### config.mk
export PLATFORM = asap7
export DESIGN_NAME = dmem_arbiter
export DESIGN_NICKNAME = d
export VERILOG_FILES = /design/src/rtl/dmem_pkg.sv /design/src/rtl/dmem_arb_stats.sv /design/src/rtl/dmem_arbiter.sv
export SDC_FILE = /design/constraint.sdc
export NUM_CORES = 1
export LEC_CHECK = 0
export BUFFER_PORTS_ARGS = -buffer_cell BUFx2_ASAP7_75t_R
export CAP_MARGIN = 20
export CORE_MARGIN = 2.5
export CORE_UTILIZATION = 23
export CORNER = TC
export DETAILED_ROUTE_END_ITERATION = 8
export PLACE_DENSITY = 0.52
export REMOVE_ABC_BUFFERS = 1
export SYNTH_ARGS = -nofsm -noshare
export SYNTH_HDL_FRONTEND = slang
export SYNTH_SLANG_ARGS = --single-unit
### constraint.sdc
# times in ps, capacitances in fF
create_clock -name clk -period 240 [get_ports clk]
set_input_delay 48 -clock clk [delete_from_list [all_inputs] [get_ports clk]]
set_output_delay 48 -clock clk [all_outputs]
set_load 2 [all_outputs]
### src/rtl/dmem_pkg.sv
// dmem_pkg: shared types for the data-memory arbiter.
// Owner enum, access-size encodings and the memory request bundle.
package dmem_pkg;

  localparam int unsigned DMEM_DW = 32;

  typedef enum logic [1:0] {
    OWN_NONE = 2'd0,
    OWN_CORE = 2'd1,
    OWN_EXT  = 2'd2
  } owner_t;

  localparam logic [1:0] MT_BYTE = 2'b00;
  localparam logic [1:0] MT_HALF = 2'b01;
  localparam logic [1:0] MT_WORD = 2'b10;

  typedef struct packed {
    logic               we;
    logic [DMEM_DW-1:0] addr;
    logic [DMEM_DW-1:0] wdata;
    logic [1:0]         mtype;
    logic               sign;
  } mem_req_t;

endpackage

### src/rtl/dmem_arb_stats.sv
// dmem_arb_stats: free-running stall / ext-transfer counters (wrap mod 2^32).
// In: stall_i, xfer_i per-cycle events; out: stat_core_stall_o, stat_ext_xfer_o.
module dmem_arb_stats
  import dmem_pkg::*;
(
  input  logic        clk,
  input  logic        rst_ni,
  input  logic        stall_i,
  input  logic        xfer_i,
  output logic [31:0] stat_core_stall_o,
  output logic [31:0] stat_ext_xfer_o
);

  logic [31:0] stall_q, stall_d;
  logic [31:0] xfer_q, xfer_d;

  always_comb begin
    stall_d = stall_q;
    xfer_d  = xfer_q;
    if (stall_i) stall_d = stall_q + 32'd1;
    if (xfer_i)  xfer_d  = xfer_q + 32'd1;
  end

  always_ff @(posedge clk or negedge rst_ni) begin
    if (!rst_ni) begin
      stall_q <= '0;
      xfer_q  <= '0;
    end else begin
      stall_q <= stall_d;
      xfer_q  <= xfer_d;
    end
  end

  assign stat_core_stall_o = stall_q;
  assign stat_ext_xfer_o   = xfer_q;

endmodule

### src/rtl/dmem_arbiter.sv
// dmem_arbiter: shares the data-memory port between the MEM stage (priority)
// and an ext valid/ready port; core_*, ext_*, mem_* buses; DMEM_ARB_STATS_EN adds stat_*.
module dmem_arbiter
  import dmem_pkg::*;
#(
  parameter int unsigned DATA_WIDTH   = DMEM_DW,
  parameter int unsigned STARVE_LIMIT = 4
) (
  input  logic                  clk,
  input  logic                  rst_ni,
  input  logic                  core_req_i,
  input  logic                  core_we_i,
  input  logic [DATA_WIDTH-1:0] core_addr_i,
  input  logic [DATA_WIDTH-1:0] core_wdata_i,
  input  logic [1:0]            core_type_i,
  input  logic                  core_sign_i,
  output logic [DATA_WIDTH-1:0] core_rdata_o,
  output logic                  core_stall_o,
  input  logic                  ext_valid_i,
  output logic                  ext_ready_o,
  input  logic                  ext_we_i,
  input  logic [DATA_WIDTH-1:0] ext_addr_i,
  input  logic [DATA_WIDTH-1:0] ext_wdata_i,
  input  logic [1:0]            ext_type_i,
  input  logic                  ext_sign_i,
  output logic                  ext_rvalid_o,
  output logic [DATA_WIDTH-1:0] ext_rdata_o,
`ifdef DMEM_ARB_STATS_EN
  output logic [31:0]           stat_core_stall_o,
  output logic [31:0]           stat_ext_xfer_o,
`endif
  output logic                  mem_we_o,
  output logic [DATA_WIDTH-1:0] mem_addr_o,
  output logic [DATA_WIDTH-1:0] mem_wdata_o,
  output logic [1:0]            mem_type_o,
  output logic                  mem_sign_o,
  input  logic [DATA_WIDTH-1:0] mem_rdata_i
);

  localparam int unsigned SW = $clog2(STARVE_LIMIT + 1);
  localparam logic [SW-1:0] LIMIT = SW'(STARVE_LIMIT);

  owner_t                owner_q, owner_d;
  logic [SW-1:0]         starve_q, starve_d;
  logic [DATA_WIDTH-1:0] ext_rdata_q, ext_rdata_d;
  mem_req_t              core_r, ext_r, port_r;
  logic                  grant_ext;

  assign core_r = '{we: core_we_i, addr: core_addr_i,
                    wdata: core_wdata_i, mtype: core_type_i,
                    sign: core_sign_i};
  assign ext_r  = '{we: ext_we_i, addr: ext_addr_i,
                    wdata: ext_wdata_i, mtype: ext_type_i,
                    sign: ext_sign_i};

  // rst_ni gating keeps every handshake quiet while held in reset
  assign grant_ext = rst_ni && ext_valid_i &&
                     (!core_req_i || starve_q == LIMIT);

  // idle cycles leave the core bus on the port
  assign port_r = grant_ext ? ext_r : core_r;

  assign mem_we_o    = rst_ni &&
                       (grant_ext ? ext_r.we : (core_req_i && core_r.we));
  assign mem_addr_o  = port_r.addr;
  assign mem_wdata_o = port_r.wdata;
  assign mem_type_o  = port_r.mtype;
  assign mem_sign_o  = port_r.sign;

  assign core_rdata_o = mem_rdata_i;
  assign core_stall_o = core_req_i && grant_ext;
  assign ext_ready_o  = grant_ext;
  assign ext_rvalid_o = (owner_q == OWN_EXT);
  assign ext_rdata_o  = ext_rdata_q;

  always_comb begin
    owner_d     = OWN_NONE;
    starve_d    = starve_q;
    ext_rdata_d = ext_rdata_q;
    unique case (1'b1)
      grant_ext:               owner_d = OWN_EXT;
      !grant_ext & core_req_i: owner_d = OWN_CORE;
      default:                 owner_d = OWN_NONE;
    endcase
    if (!ext_valid_i || grant_ext) begin
      starve_d = '0;
    end else if (core_req_i && starve_q != LIMIT) begin
      starve_d = starve_q + 1'b1;
    end
    if (grant_ext && !ext_we_i) ext_rdata_d = mem_rdata_i;
  end

  always_ff @(posedge clk or negedge rst_ni) begin
    if (!rst_ni) begin
      owner_q     <= OWN_NONE;
      starve_q    <= '0;
      ext_rdata_q <= '0;
    end else begin
      owner_q     <= owner_d;
      starve_q    <= starve_d;
      ext_rdata_q <= ext_rdata_d;
    end
  end

`ifdef DMEM_ARB_STATS_EN
  dmem_arb_stats u_stats (
    .clk               (clk),
    .rst_ni            (rst_ni),
    .stall_i           (core_stall_o),
    .xfer_i            (grant_ext),
    .stat_core_stall_o (stat_core_stall_o),
    .stat_ext_xfer_o   (stat_ext_xfer_o)
  );
`endif

endmodule

==> impl_metrics.ini, run 1 <==
[status]
status = finished with violations
violations = negative setup slack

[cts]
clk_latency_ps = 56
cts_tree = built
htree_levels = 2
postCtsHoldBufs = 0
cts_buffer_depth = 2
cts-root-buf = BUFx4
numCtsBuffers = 5
clk_pin_slew_ps = 25
cts_sinks = 37

[critical_path]
cp.arrival_ps = 289
crit_path_max_fanout = 27
start_kind = flip-flop
end_kind = primary output
worstPathRequired_ps = 192
worstSetupPathType = flip-flop to primary output

[sta]
relSlewSlack_pct = 60.9
hold_violations = 0
rsz0062_at_grt = yes
fin_crit_sh_pct = 140
timing.final.ws_setup_ps = -96.8
skew_ps = 3.46
fin_crit_ps = 337
fin_tns_setup_ps = -6861
fmax_mhz = 2970
setup_violations = 102
worst_pin_slew_ps = 125
holdWs_ps = 9.15
slew_violations = 0

[floorplanning]
core_um2 = 184
die_area_um2 = 351
die_w_um = 18.7
placementRows = 50
start_util_pct = 23.5
pin_count = 307
die_h_um = 18.7

[pwr]
swShare_pct = 36.0
p_int_w = 0.000453
p_clk_share_pct = 17.2
switchingPower_w = 0.000255
peakVddDrop_v = 0.00265
seqPwrFrac_pct = 31.5
p_per_area_nw_per_um2 = 9700
p_leak_nw = 62.7
fin_total_pwr_w = 0.000708
combPwrFrac_pct = 51.4

[global_route]
grt_overflow = 0
track_usage_pct = 7.16
grt_max_degree = 43
grt_pass1_vias = 4466
grt_pass1_wl_um = 3060

[yosys]
syn_area_per_cell_um2 = 0.119
netlist_instances = 365
synth-seq-area-share_pct = 32.3
synth_cell_type_count = 24
syn_area_um2 = 43.4
synth-seq-cells = 37
yosysWarnings = 1

[place]
io_buffers = 306
gp_congestion = 0.553
dp_hpwl_um = 1890

[detailed_routing]
wirelength_um = 2250
vias = 4801
dr.pass1.iters = 4
drcViolationCount = 0
drtIter0Drc = 95
viasPerCell = 6.16
wl_per_cell_um = 2.88
ant_nets = 0

[cells_and_area]
fin_nets = 851
synthToLayoutAreaGrowth_pct = 68.2
antenna_cells = 0
drive_gt1_share_pct = 60.6
n_fill_cell = 904
utilization_pct = 39.6

[job]
cap_violations = 0

[min_path]
hold_path_class = input pin to flip-flop
layer usage:
metal,up-vias,global-route usage (%),routed length [um]
M1,1798,-,-
M2,2497,13.8,783
M3,450,10.0,703
M4,56,10.3,654
M5,0,2.17,110
M6,0,0,0
M7,-,0,0
what timing repair did:
item,CTS,global route
setup buffers,4,0
cloned,3,1
pin swaps,4,1
endpoints found under the hold margin,0,0
gates resized for setup,105,8
endpoints found under the setup margin,102,102
kinds of logic after synthesis:
logic type / Yosys count / share of synthesized area [%]
compound gates: 140 / 32.7
xor+xnor: 1 / 0.369
buf+inv: 103 / 17.4
flops: 37 / 32.3
other cells: 1 / 0.101
simple gates: 83 / 17.1
registers in the layout, indices dropped and copies added (netlist names):
| register | flops |
|---|---|
| ext_rdata_o | 32 |
| owner_q | 2 |
| starve_q | 3 |
synth_stat cells (all sizes together):
master	n	area, um2
AND2	8	0.816
INV	40	1.78
NOR2	1	0.0875
BUF	63	5.79
TIEHI	1	0.0437
AO21	100	9.48
AND3	71	6.21
OR3	1	0.0875
AO31	1	0.233
OAI21	1	0.117
XNOR2	1	0.160
DFFASRHQN	37	14.0
AO32	1	0.117
AOI21	30	3.50
OA211	2	0.233
OA21	5	0.510
NAND2	2	0.233
placed cells by master (no fill, tap or decap), types with 4 or more instances in the layout:
cell / instances
AO21x1: 50
AO21x2: 50
DFFASRHQNx1: 37
AND2x2: 6
TIEHIx1: 37
BUFx4: 5
INVx1: 38
BUFx12f: 4
AND3x1: 71
AOI21x1: 30
OA21x2: 5
BUFx3: 21
BUFx2: 254
BUFx6f: 48
area by class of cell:
cell class / instances / area [um2] / area share (%)
tie cells: 37 / 1.62 / 2.22
inverters: 40 / 1.82 / 2.50
clock inverters: 2 / 0.160 / 0.220
repair buffers: 334 / 30.0 / 41.1
well taps: 100 / 2.92 / 3.99
flip-flops and latches: 37 / 14.0 / 19.2
clock buffers: 6 / 0.685 / 0.938
multi-input cells: 224 / 21.8 / 29.8
power groups by stage:
stage,registers (W),logic [W],clock network (W)
floorplan,0.000224,0.000163,0
global placement,0.000227,0.000333,0
detailed placement,0.000228,0.000333,0
CTS,0.000223,0.000366,0.000124
global route,0.000226,0.000384,0.000130
finish,0.000223,0.000364,0.000121
worst max-delay path: stages, from the launching register on:
cell and delay (ps):
DFFASRHQNx1 64, INVx1 19, AO31x2 30, BUFx6f 24
BUFx12f 24, AND3x1 29, AO21x2 20, BUFx6f 17
stage by stage:
stage,setup WS [ps],area (um2),instances
global route,-107,73.0,780
detailed placement,-44.2,67.1,764
finish,-96.8,73.0,780
floorplan,-279,39.2,338
CTS,-98.2,72.4,779
global placement,-39.8,67.1,764
worst paths after layout:
kind | start | end | slack [ps] | depth (start not counted)
max | starve_q[2]$_DFFE_PN0P_ | mem_addr_o[0] | -97 | 7
min | mem_rdata_i[27] | ext_rdata_o[27]$_DFFE_PN0P_ | 9 | 2
max reg2reg | starve_q[2]$_DFFE_PN0P_ | ext_rdata_o[19]$_DFFE_PN0P_ | -23 | 7
min reg2reg | ext_rdata_o[11]$_DFFE_PN0P_ | ext_rdata_o[11]$_DFFE_PN0P_ | 71 | 2
max in group asynchronous | rst_ni | ext_rdata_o[26]$_DFFE_PN0P_ | 181 | 2
min in group asynchronous | rst_ni | starve_q[1]$_DFFE_PN0P_ | 24 | 2
(Power assumes the default switching activity.)
==> run 2: changes to the inputs <==
--- a/config.mk
+++ b/config.mk
@@ -7,11 +7,13 @@
 export LEC_CHECK = 0
 export BUFFER_PORTS_ARGS = -buffer_cell BUFx2_ASAP7_75t_R
 export CAP_MARGIN = 20
+export CELL_PAD_IN_SITES_DETAIL_PLACEMENT = 0
+export CELL_PAD_IN_SITES_GLOBAL_PLACEMENT = 1
 export CORE_MARGIN = 2.5
 export CORE_UTILIZATION = 23
 export CORNER = TC
 export DETAILED_ROUTE_END_ITERATION = 8
-export PLACE_DENSITY = 0.52
+export PLACE_DENSITY = 0.71
 export REMOVE_ABC_BUFFERS = 1
 export SYNTH_ARGS = -nofsm -noshare
 export SYNTH_HDL_FRONTEND = slang
==> run 2 against run 1 <==
Net effect:
- the flow still finishes with violations (negative setup slack)
- via count fell by 1.8%
- routed wire length fell by 8.4%
- worst hold slack got worse by 7.1 ps
- clock skew barely moved
- sequential cell count did not move
- total power barely moved
- global-route usage fell by 0.66 points
- largest power group unchanged
- highest routed layer unchanged
==> impl_metrics.ini, run 2 (same netlist as run 1, synthesis figures left out) <==
[detailed_routing]
wirelength_um = 2060
vias = 4714
wl_per_cell_um = 2.65
ant_nets = 0
viasPerCell = 6.06
drcViolationCount = 0
dr.pass1.iters = 4
drtIter0Drc = 89

[cells_and_area]
utilization_pct = 38.5
drive_gt1_share_pct = 60.6
antenna_cells = 0
largest_reg_flops = 32
fin_nets = 849
layout_common_cells = BUFx2, AND3x1, AO21x1, AO21x2
synthToLayoutAreaGrowth_pct = 63.5
final_cells = 778
layout_commonest_cell = BUFx2

[cts]
cts-root-buf = BUFx4
htree_levels = 2
postCtsHoldBufs = 0
cts_tree = built
numCtsBuffers = 5
clk_pin_slew_ps = 23
cts_sinks = 37
cts_buffer_depth = 2
clk_latency_ps = 56

[sta]
setup_violations = 99
slew_violations = 0
fin_crit_ps = 331
rsz0062_at_grt = yes
worst_pin_slew_ps = 107
fin_crit_sh_pct = 138
hold_violations = 0
timing.final.ws_setup_ps = -90.7
skew_ps = 3.47
relSlewSlack_pct = 66.7
fmax_mhz = 3020

[floorplanning]
die_h_um = 18.7
die_w_um = 18.7
start_util_pct = 23.5
die_area_um2 = 351
pin_count = 307
placementRows = 50
core_um2 = 184

[place]
io_buffers = 306
dp_hpwl_um = 1760
pre_cts_slack_ps = -32.1
gp_congestion = 0.540
place_inst = 766

[critical_path]
start_kind = flip-flop
r2r-start = starve_q[2]$_DFFE_PN0P_
r2r_end = ext_rdata_o[4]$_DFFE_PN0P_
crit_path_max_fanout = 46
cp.arrival_ps = 283
end_kind = primary output
r2r_slack_ps = -23
worstPathRequired_ps = 192
worstSetupPathType = flip-flop to primary output
reg2reg_depth = 6

[pwr]
p_leak_nw = 58.8
p_clk_share_pct = 19.5
p_per_area_nw_per_um2 = 9980
swShare_pct = 34.9
switchingPower_w = 0.000247
combPwrFrac_pct = 49.1
fin_total_pwr_w = 0.000709
peakVddDrop_v = 0.00306
seqPwrFrac_pct = 31.4
p_int_w = 0.000461

[global_route]
grt_overflow = 0
track_usage_pct = 6.50
grt_max_degree = 47
grt_pass1_wl_um = 2820
grt_pass1_vias = 4489

[status]
violations = negative setup slack
status = finished with violations

[job]
cap_violations = 0

[min_path]
hold_path_class = input pin to async pin
-- run 2: cell count changes in the layout (fill, tap and decap cells not counted), sizes merged --
cell,change
INV,-2
-- run 2: area by class of cell --
cell class | count | area (um2)
multi-input cells | 224 | 21.8
repair buffers | 332 | 27.8
flip-flops and latches | 37 | 14.0
inverters | 40 | 1.82
clock buffers | 8 | 0.991
well taps | 100 | 2.92
tie cells | 37 | 1.62
fillers | 898 | 113
-- run 2: timing repair --
item                                    in CTS  in global routing
cloned                                       0                  1
pin swaps                                    4                  2
endpoints found under the setup margin     102                102
resized for setup                           51                 23
setup buffers                                1                  2
-- run 2: layer usage --
layer	track usage, %	vias to the layer above	wire length, um
M1	-	1794	-
M2	13.2	2382	750
M3	9.83	450	681
M4	7.17	88	484
M5	2.44	0	144
M6	0	0	0
M7	0	-	0
-- run 2: how the worst max path moves through the flow --
stage	from	endpoint	slack, ps
6_report	starve_q[2]$_DFFE_PN0P_	mem_wdata_o[6]	-91
5_1_grt	starve_q[2]$_DFFE_PN0P_	mem_wdata_o[2]	-95
4_1_cts	starve_q[2]$_DFFE_PN0P_	mem_wdata_o[2]	-91
3_5_place_dp	starve_q[2]$_DFFE_PN0P_	mem_addr_o[21]	-32
3_3_place_gp	core_req_i	mem_wdata_o[4]	-29
2_1_floorplan	starve_q[2]$_DFFE_PN0P_	mem_addr_o[0]	-279
-- run 2: per-stage QoR --
step	TNS [ps]	area, um2	hold WS (ps)
floorplan	-24636	39.2	26.8
global placement	-1987	67.0	67.0
detailed placement	-2210	67.0	66.6
CTS	-6368	69.9	3.02
global route	-6759	71.0	1.90
finish	-6083	71.0	2.10
-- run 2: power groups by stage --
| stage | clock network (W) | registers [W] | logic [W] |
|---|---|---|---|
| detailed placement | 0 | 0.000227 | 0.000332 |
| floorplan | 0 | 0.000224 | 0.000163 |
| CTS | 0.000141 | 0.000223 | 0.000348 |
| global placement | 0 | 0.000226 | 0.000332 |
| global route | 0.000146 | 0.000225 | 0.000367 |
| finish | 0.000138 | 0.000222 | 0.000348 |
-- run 2: critical path, stage by stage, from the launching register on --
cell and delay, ps:
DFFASRHQNx1 67, INVx2 14, AO31x2 33, BUFx12f 27, AND3x1 32, AO21x2 19, BUFx6f 17
==> run 3: changes to the inputs <==
--- a/config.mk
+++ b/config.mk
@@ -9,12 +9,12 @@
 export CAP_MARGIN = 20
 export CELL_PAD_IN_SITES_DETAIL_PLACEMENT = 0
 export CELL_PAD_IN_SITES_GLOBAL_PLACEMENT = 1
-export CORE_MARGIN = 2.5
 export CORE_UTILIZATION = 23
 export CORNER = TC
 export DETAILED_ROUTE_END_ITERATION = 8
 export PLACE_DENSITY = 0.71
 export REMOVE_ABC_BUFFERS = 1
+export SETUP_SLACK_MARGIN = 20.0
 export SYNTH_ARGS = -nofsm -noshare
 export SYNTH_HDL_FRONTEND = slang
 export SYNTH_SLANG_ARGS = --single-unit
==> run 3 against run 2 <==
Net effect:
- the flow still finishes with violations (negative setup slack)
- clock skew decreased by 1.6 ps
- total power increased by 0.30%
- sequential power is essentially flat
- sequential cell count unchanged
- clock power down 14%
- combinational power is 6.0% higher
- sequential share of layout area is 1.1 points lower
- register-to-register slack got worse by 25 ps
- critical path type unchanged
- highest routed layer unchanged
==> impl_metrics.ini, run 3 (same netlist as run 1, synthesis figures left out) <==
[detailed_routing]
vias = 4909
wl_per_cell_um = 2.16
route.m3.wl_um = 717
wl_m2_um = 574
drtIter0Drc = 65
dr.pass1.iters = 4
ant_nets = 0
wirelength_um = 1720
drcViolationCount = 0
viasPerCell = 6.17
wl_m4_um = 319

[sta]
fmax_mhz = 2980
fin_crit_sh_pct = 140
slew_violations = 0
fin_crit_ps = 336
relSlewSlack_pct = 59.8
skew_ps = 1.90
hold_violations = 0
timing.final.ws_setup_ps = -96.1
worst_pin_slew_ps = 129
rsz0062_at_grt = yes
setup_violations = 102
holdWs_ps = 10.7

[cts]
cts_tree = built
htree_levels = 2
cts_sinks = 37
clk_pin_slew_ps = 23
numCtsBuffers = 5
cts-root-buf = BUFx4
cts_buffer_depth = 2
clk_latency_ps = 55

[floorplanning]
core_um2 = 184
pin_count = 307
die_w_um = 15.7
die_h_um = 15.7
die_area_um2 = 248
start_util_pct = 23.5
placementRows = 50

[global_route]
grt_max_degree = 57
use_m4_pct = 4.73
grtUsagem2_pct = 15.5
grt_pass1_wl_um = 2380
track_usage_pct = 7.40
grt_overflow = 0
grt_pass1_vias = 4649
busiest_layer = M2
use_m3_pct = 13.5

[job]
cap_violations = 0

[critical_path]
cp.depth = 7
critPathTopFamily = buffers and inverters
worst_path_max_delay_cell = DFFASRHQNx1
crit_chain = INVx1, AO31x2, BUFx6f, BUFx16f, AND3x1, AO21x2, BUFx6f
slowest_delay_ps = 63
worstSetupPathType = flip-flop to primary output
crit_top_cell = BUFx6f
cp_num_buf_inv = 4
worstPathRequired_ps = 192
cp.arrival_ps = 288
end_kind = primary output
reg2reg_depth = 8
crit_path_max_fanout = 7
start_kind = flip-flop

[cells_and_area]
drive_gt1_share_pct = 61.4
layout_common_cells = BUFx2, AND3x1, BUFx3
antenna_cells = 0
layout_commonest_cell = BUFx2
synthToLayoutAreaGrowth_pct = 73.1
fin_nets = 866
largest_reg_flops = 32
utilization_pct = 40.8
final_cells = 795
fin_area_um2 = 75.2

[pwr]
p_leak_nw = 66.6
swShare_pct = 34.9
fin_total_pwr_w = 0.000711
p_int_w = 0.000463
combPwrFrac_pct = 52.0
p_clk_share_pct = 16.7
seqPwrFrac_pct = 31.4
switchingPower_w = 0.000248
p_per_area_nw_per_um2 = 9460
peakVddDrop_v = 0.00223

[status]
violations = negative setup slack
status = finished with violations

[place]
dp_hpwl_um = 1330
place_inst = 769
postPlaceCellArea_um2 = 67.4
io_buffers = 306
gp_congestion = 0.576

[min_path]
min_delay_path_depth = 2
hold_path_class = input pin to flip-flop
## run 3: what timing repair did
| action | CTS | global route |
|---|---|---|
| setup buffers | 3 | 6 |
| resized for setup | 64 | 75 |
| setup endpoints to repair | 102 | 105 |
| hold buffers | 0 | 0 |
| pin swaps | 3 | 15 |
| cloned | 1 | 8 |
## run 3: power groups by stage
stage               registers, W  clock network [W]  logic, W
floorplan               0.000224                  0  0.000163
global placement        0.000227                  0  0.000327
detailed placement      0.000228                  0  0.000326
CTS                     0.000223           0.000121  0.000345
global route            0.000226           0.000128  0.000386
finish                  0.000223           0.000118  0.000369
## run 3: per-layer routing
layer  share of wire, %  vias up
M1                    -     1828
M2                   33     2496
M3                   42      483
M4                   19      102
M5                  6.2        0
M6                    0        0
M7                    0        -
## run 3: worst paths after layout
check                                                start                          end  slack (ps)
worst max-delay path               starve_q[2]$_DFFE_PN0P_               mem_addr_o[11]         -96
worst min-delay path                       mem_rdata_i[11]  ext_rdata_o[11]$_DFFE_PN0P_          11
worst max register to register     starve_q[2]$_DFFE_PN0P_   ext_rdata_o[0]$_DFFE_PN0P_         -49
worst min register to register  ext_rdata_o[7]$_DFFE_PN0P_   ext_rdata_o[7]$_DFFE_PN0P_          72
max in group asynchronous                           rst_ni   ext_rdata_o[0]$_DFFE_PN0P_         179
min in group asynchronous                           rst_ni      starve_q[2]$_DFFE_PN0P_          24
## run 3: layout make-up
type	instances	area, um2
well taps	100	2.92
clock inverters	1	0.0729
inverters	40	1.78
tie cells	37	1.62
multi-input cells	224	21.8
flip-flops and latches	37	14.0
fillers	886	109
clock buffers	7	0.758
repair buffers	349	32.1
## run 3: worst register-to-register path, delay by kind of cell (launching register included)
family                 cells  stage delay, ps
DFF                        1              63
buffers and inverters      5             112
AOI/OAI and AO/OA          3              98
## run 3: through the flow
step                      setup slack (ps)  TNS (ps)
after floorplan                       -279    -24636
after global placement               -31.0     -2326
after detailed placement             -37.0     -2749
after CTS                            -94.0     -7348
after global routing                  -108     -8499
final                                -96.1     -7456
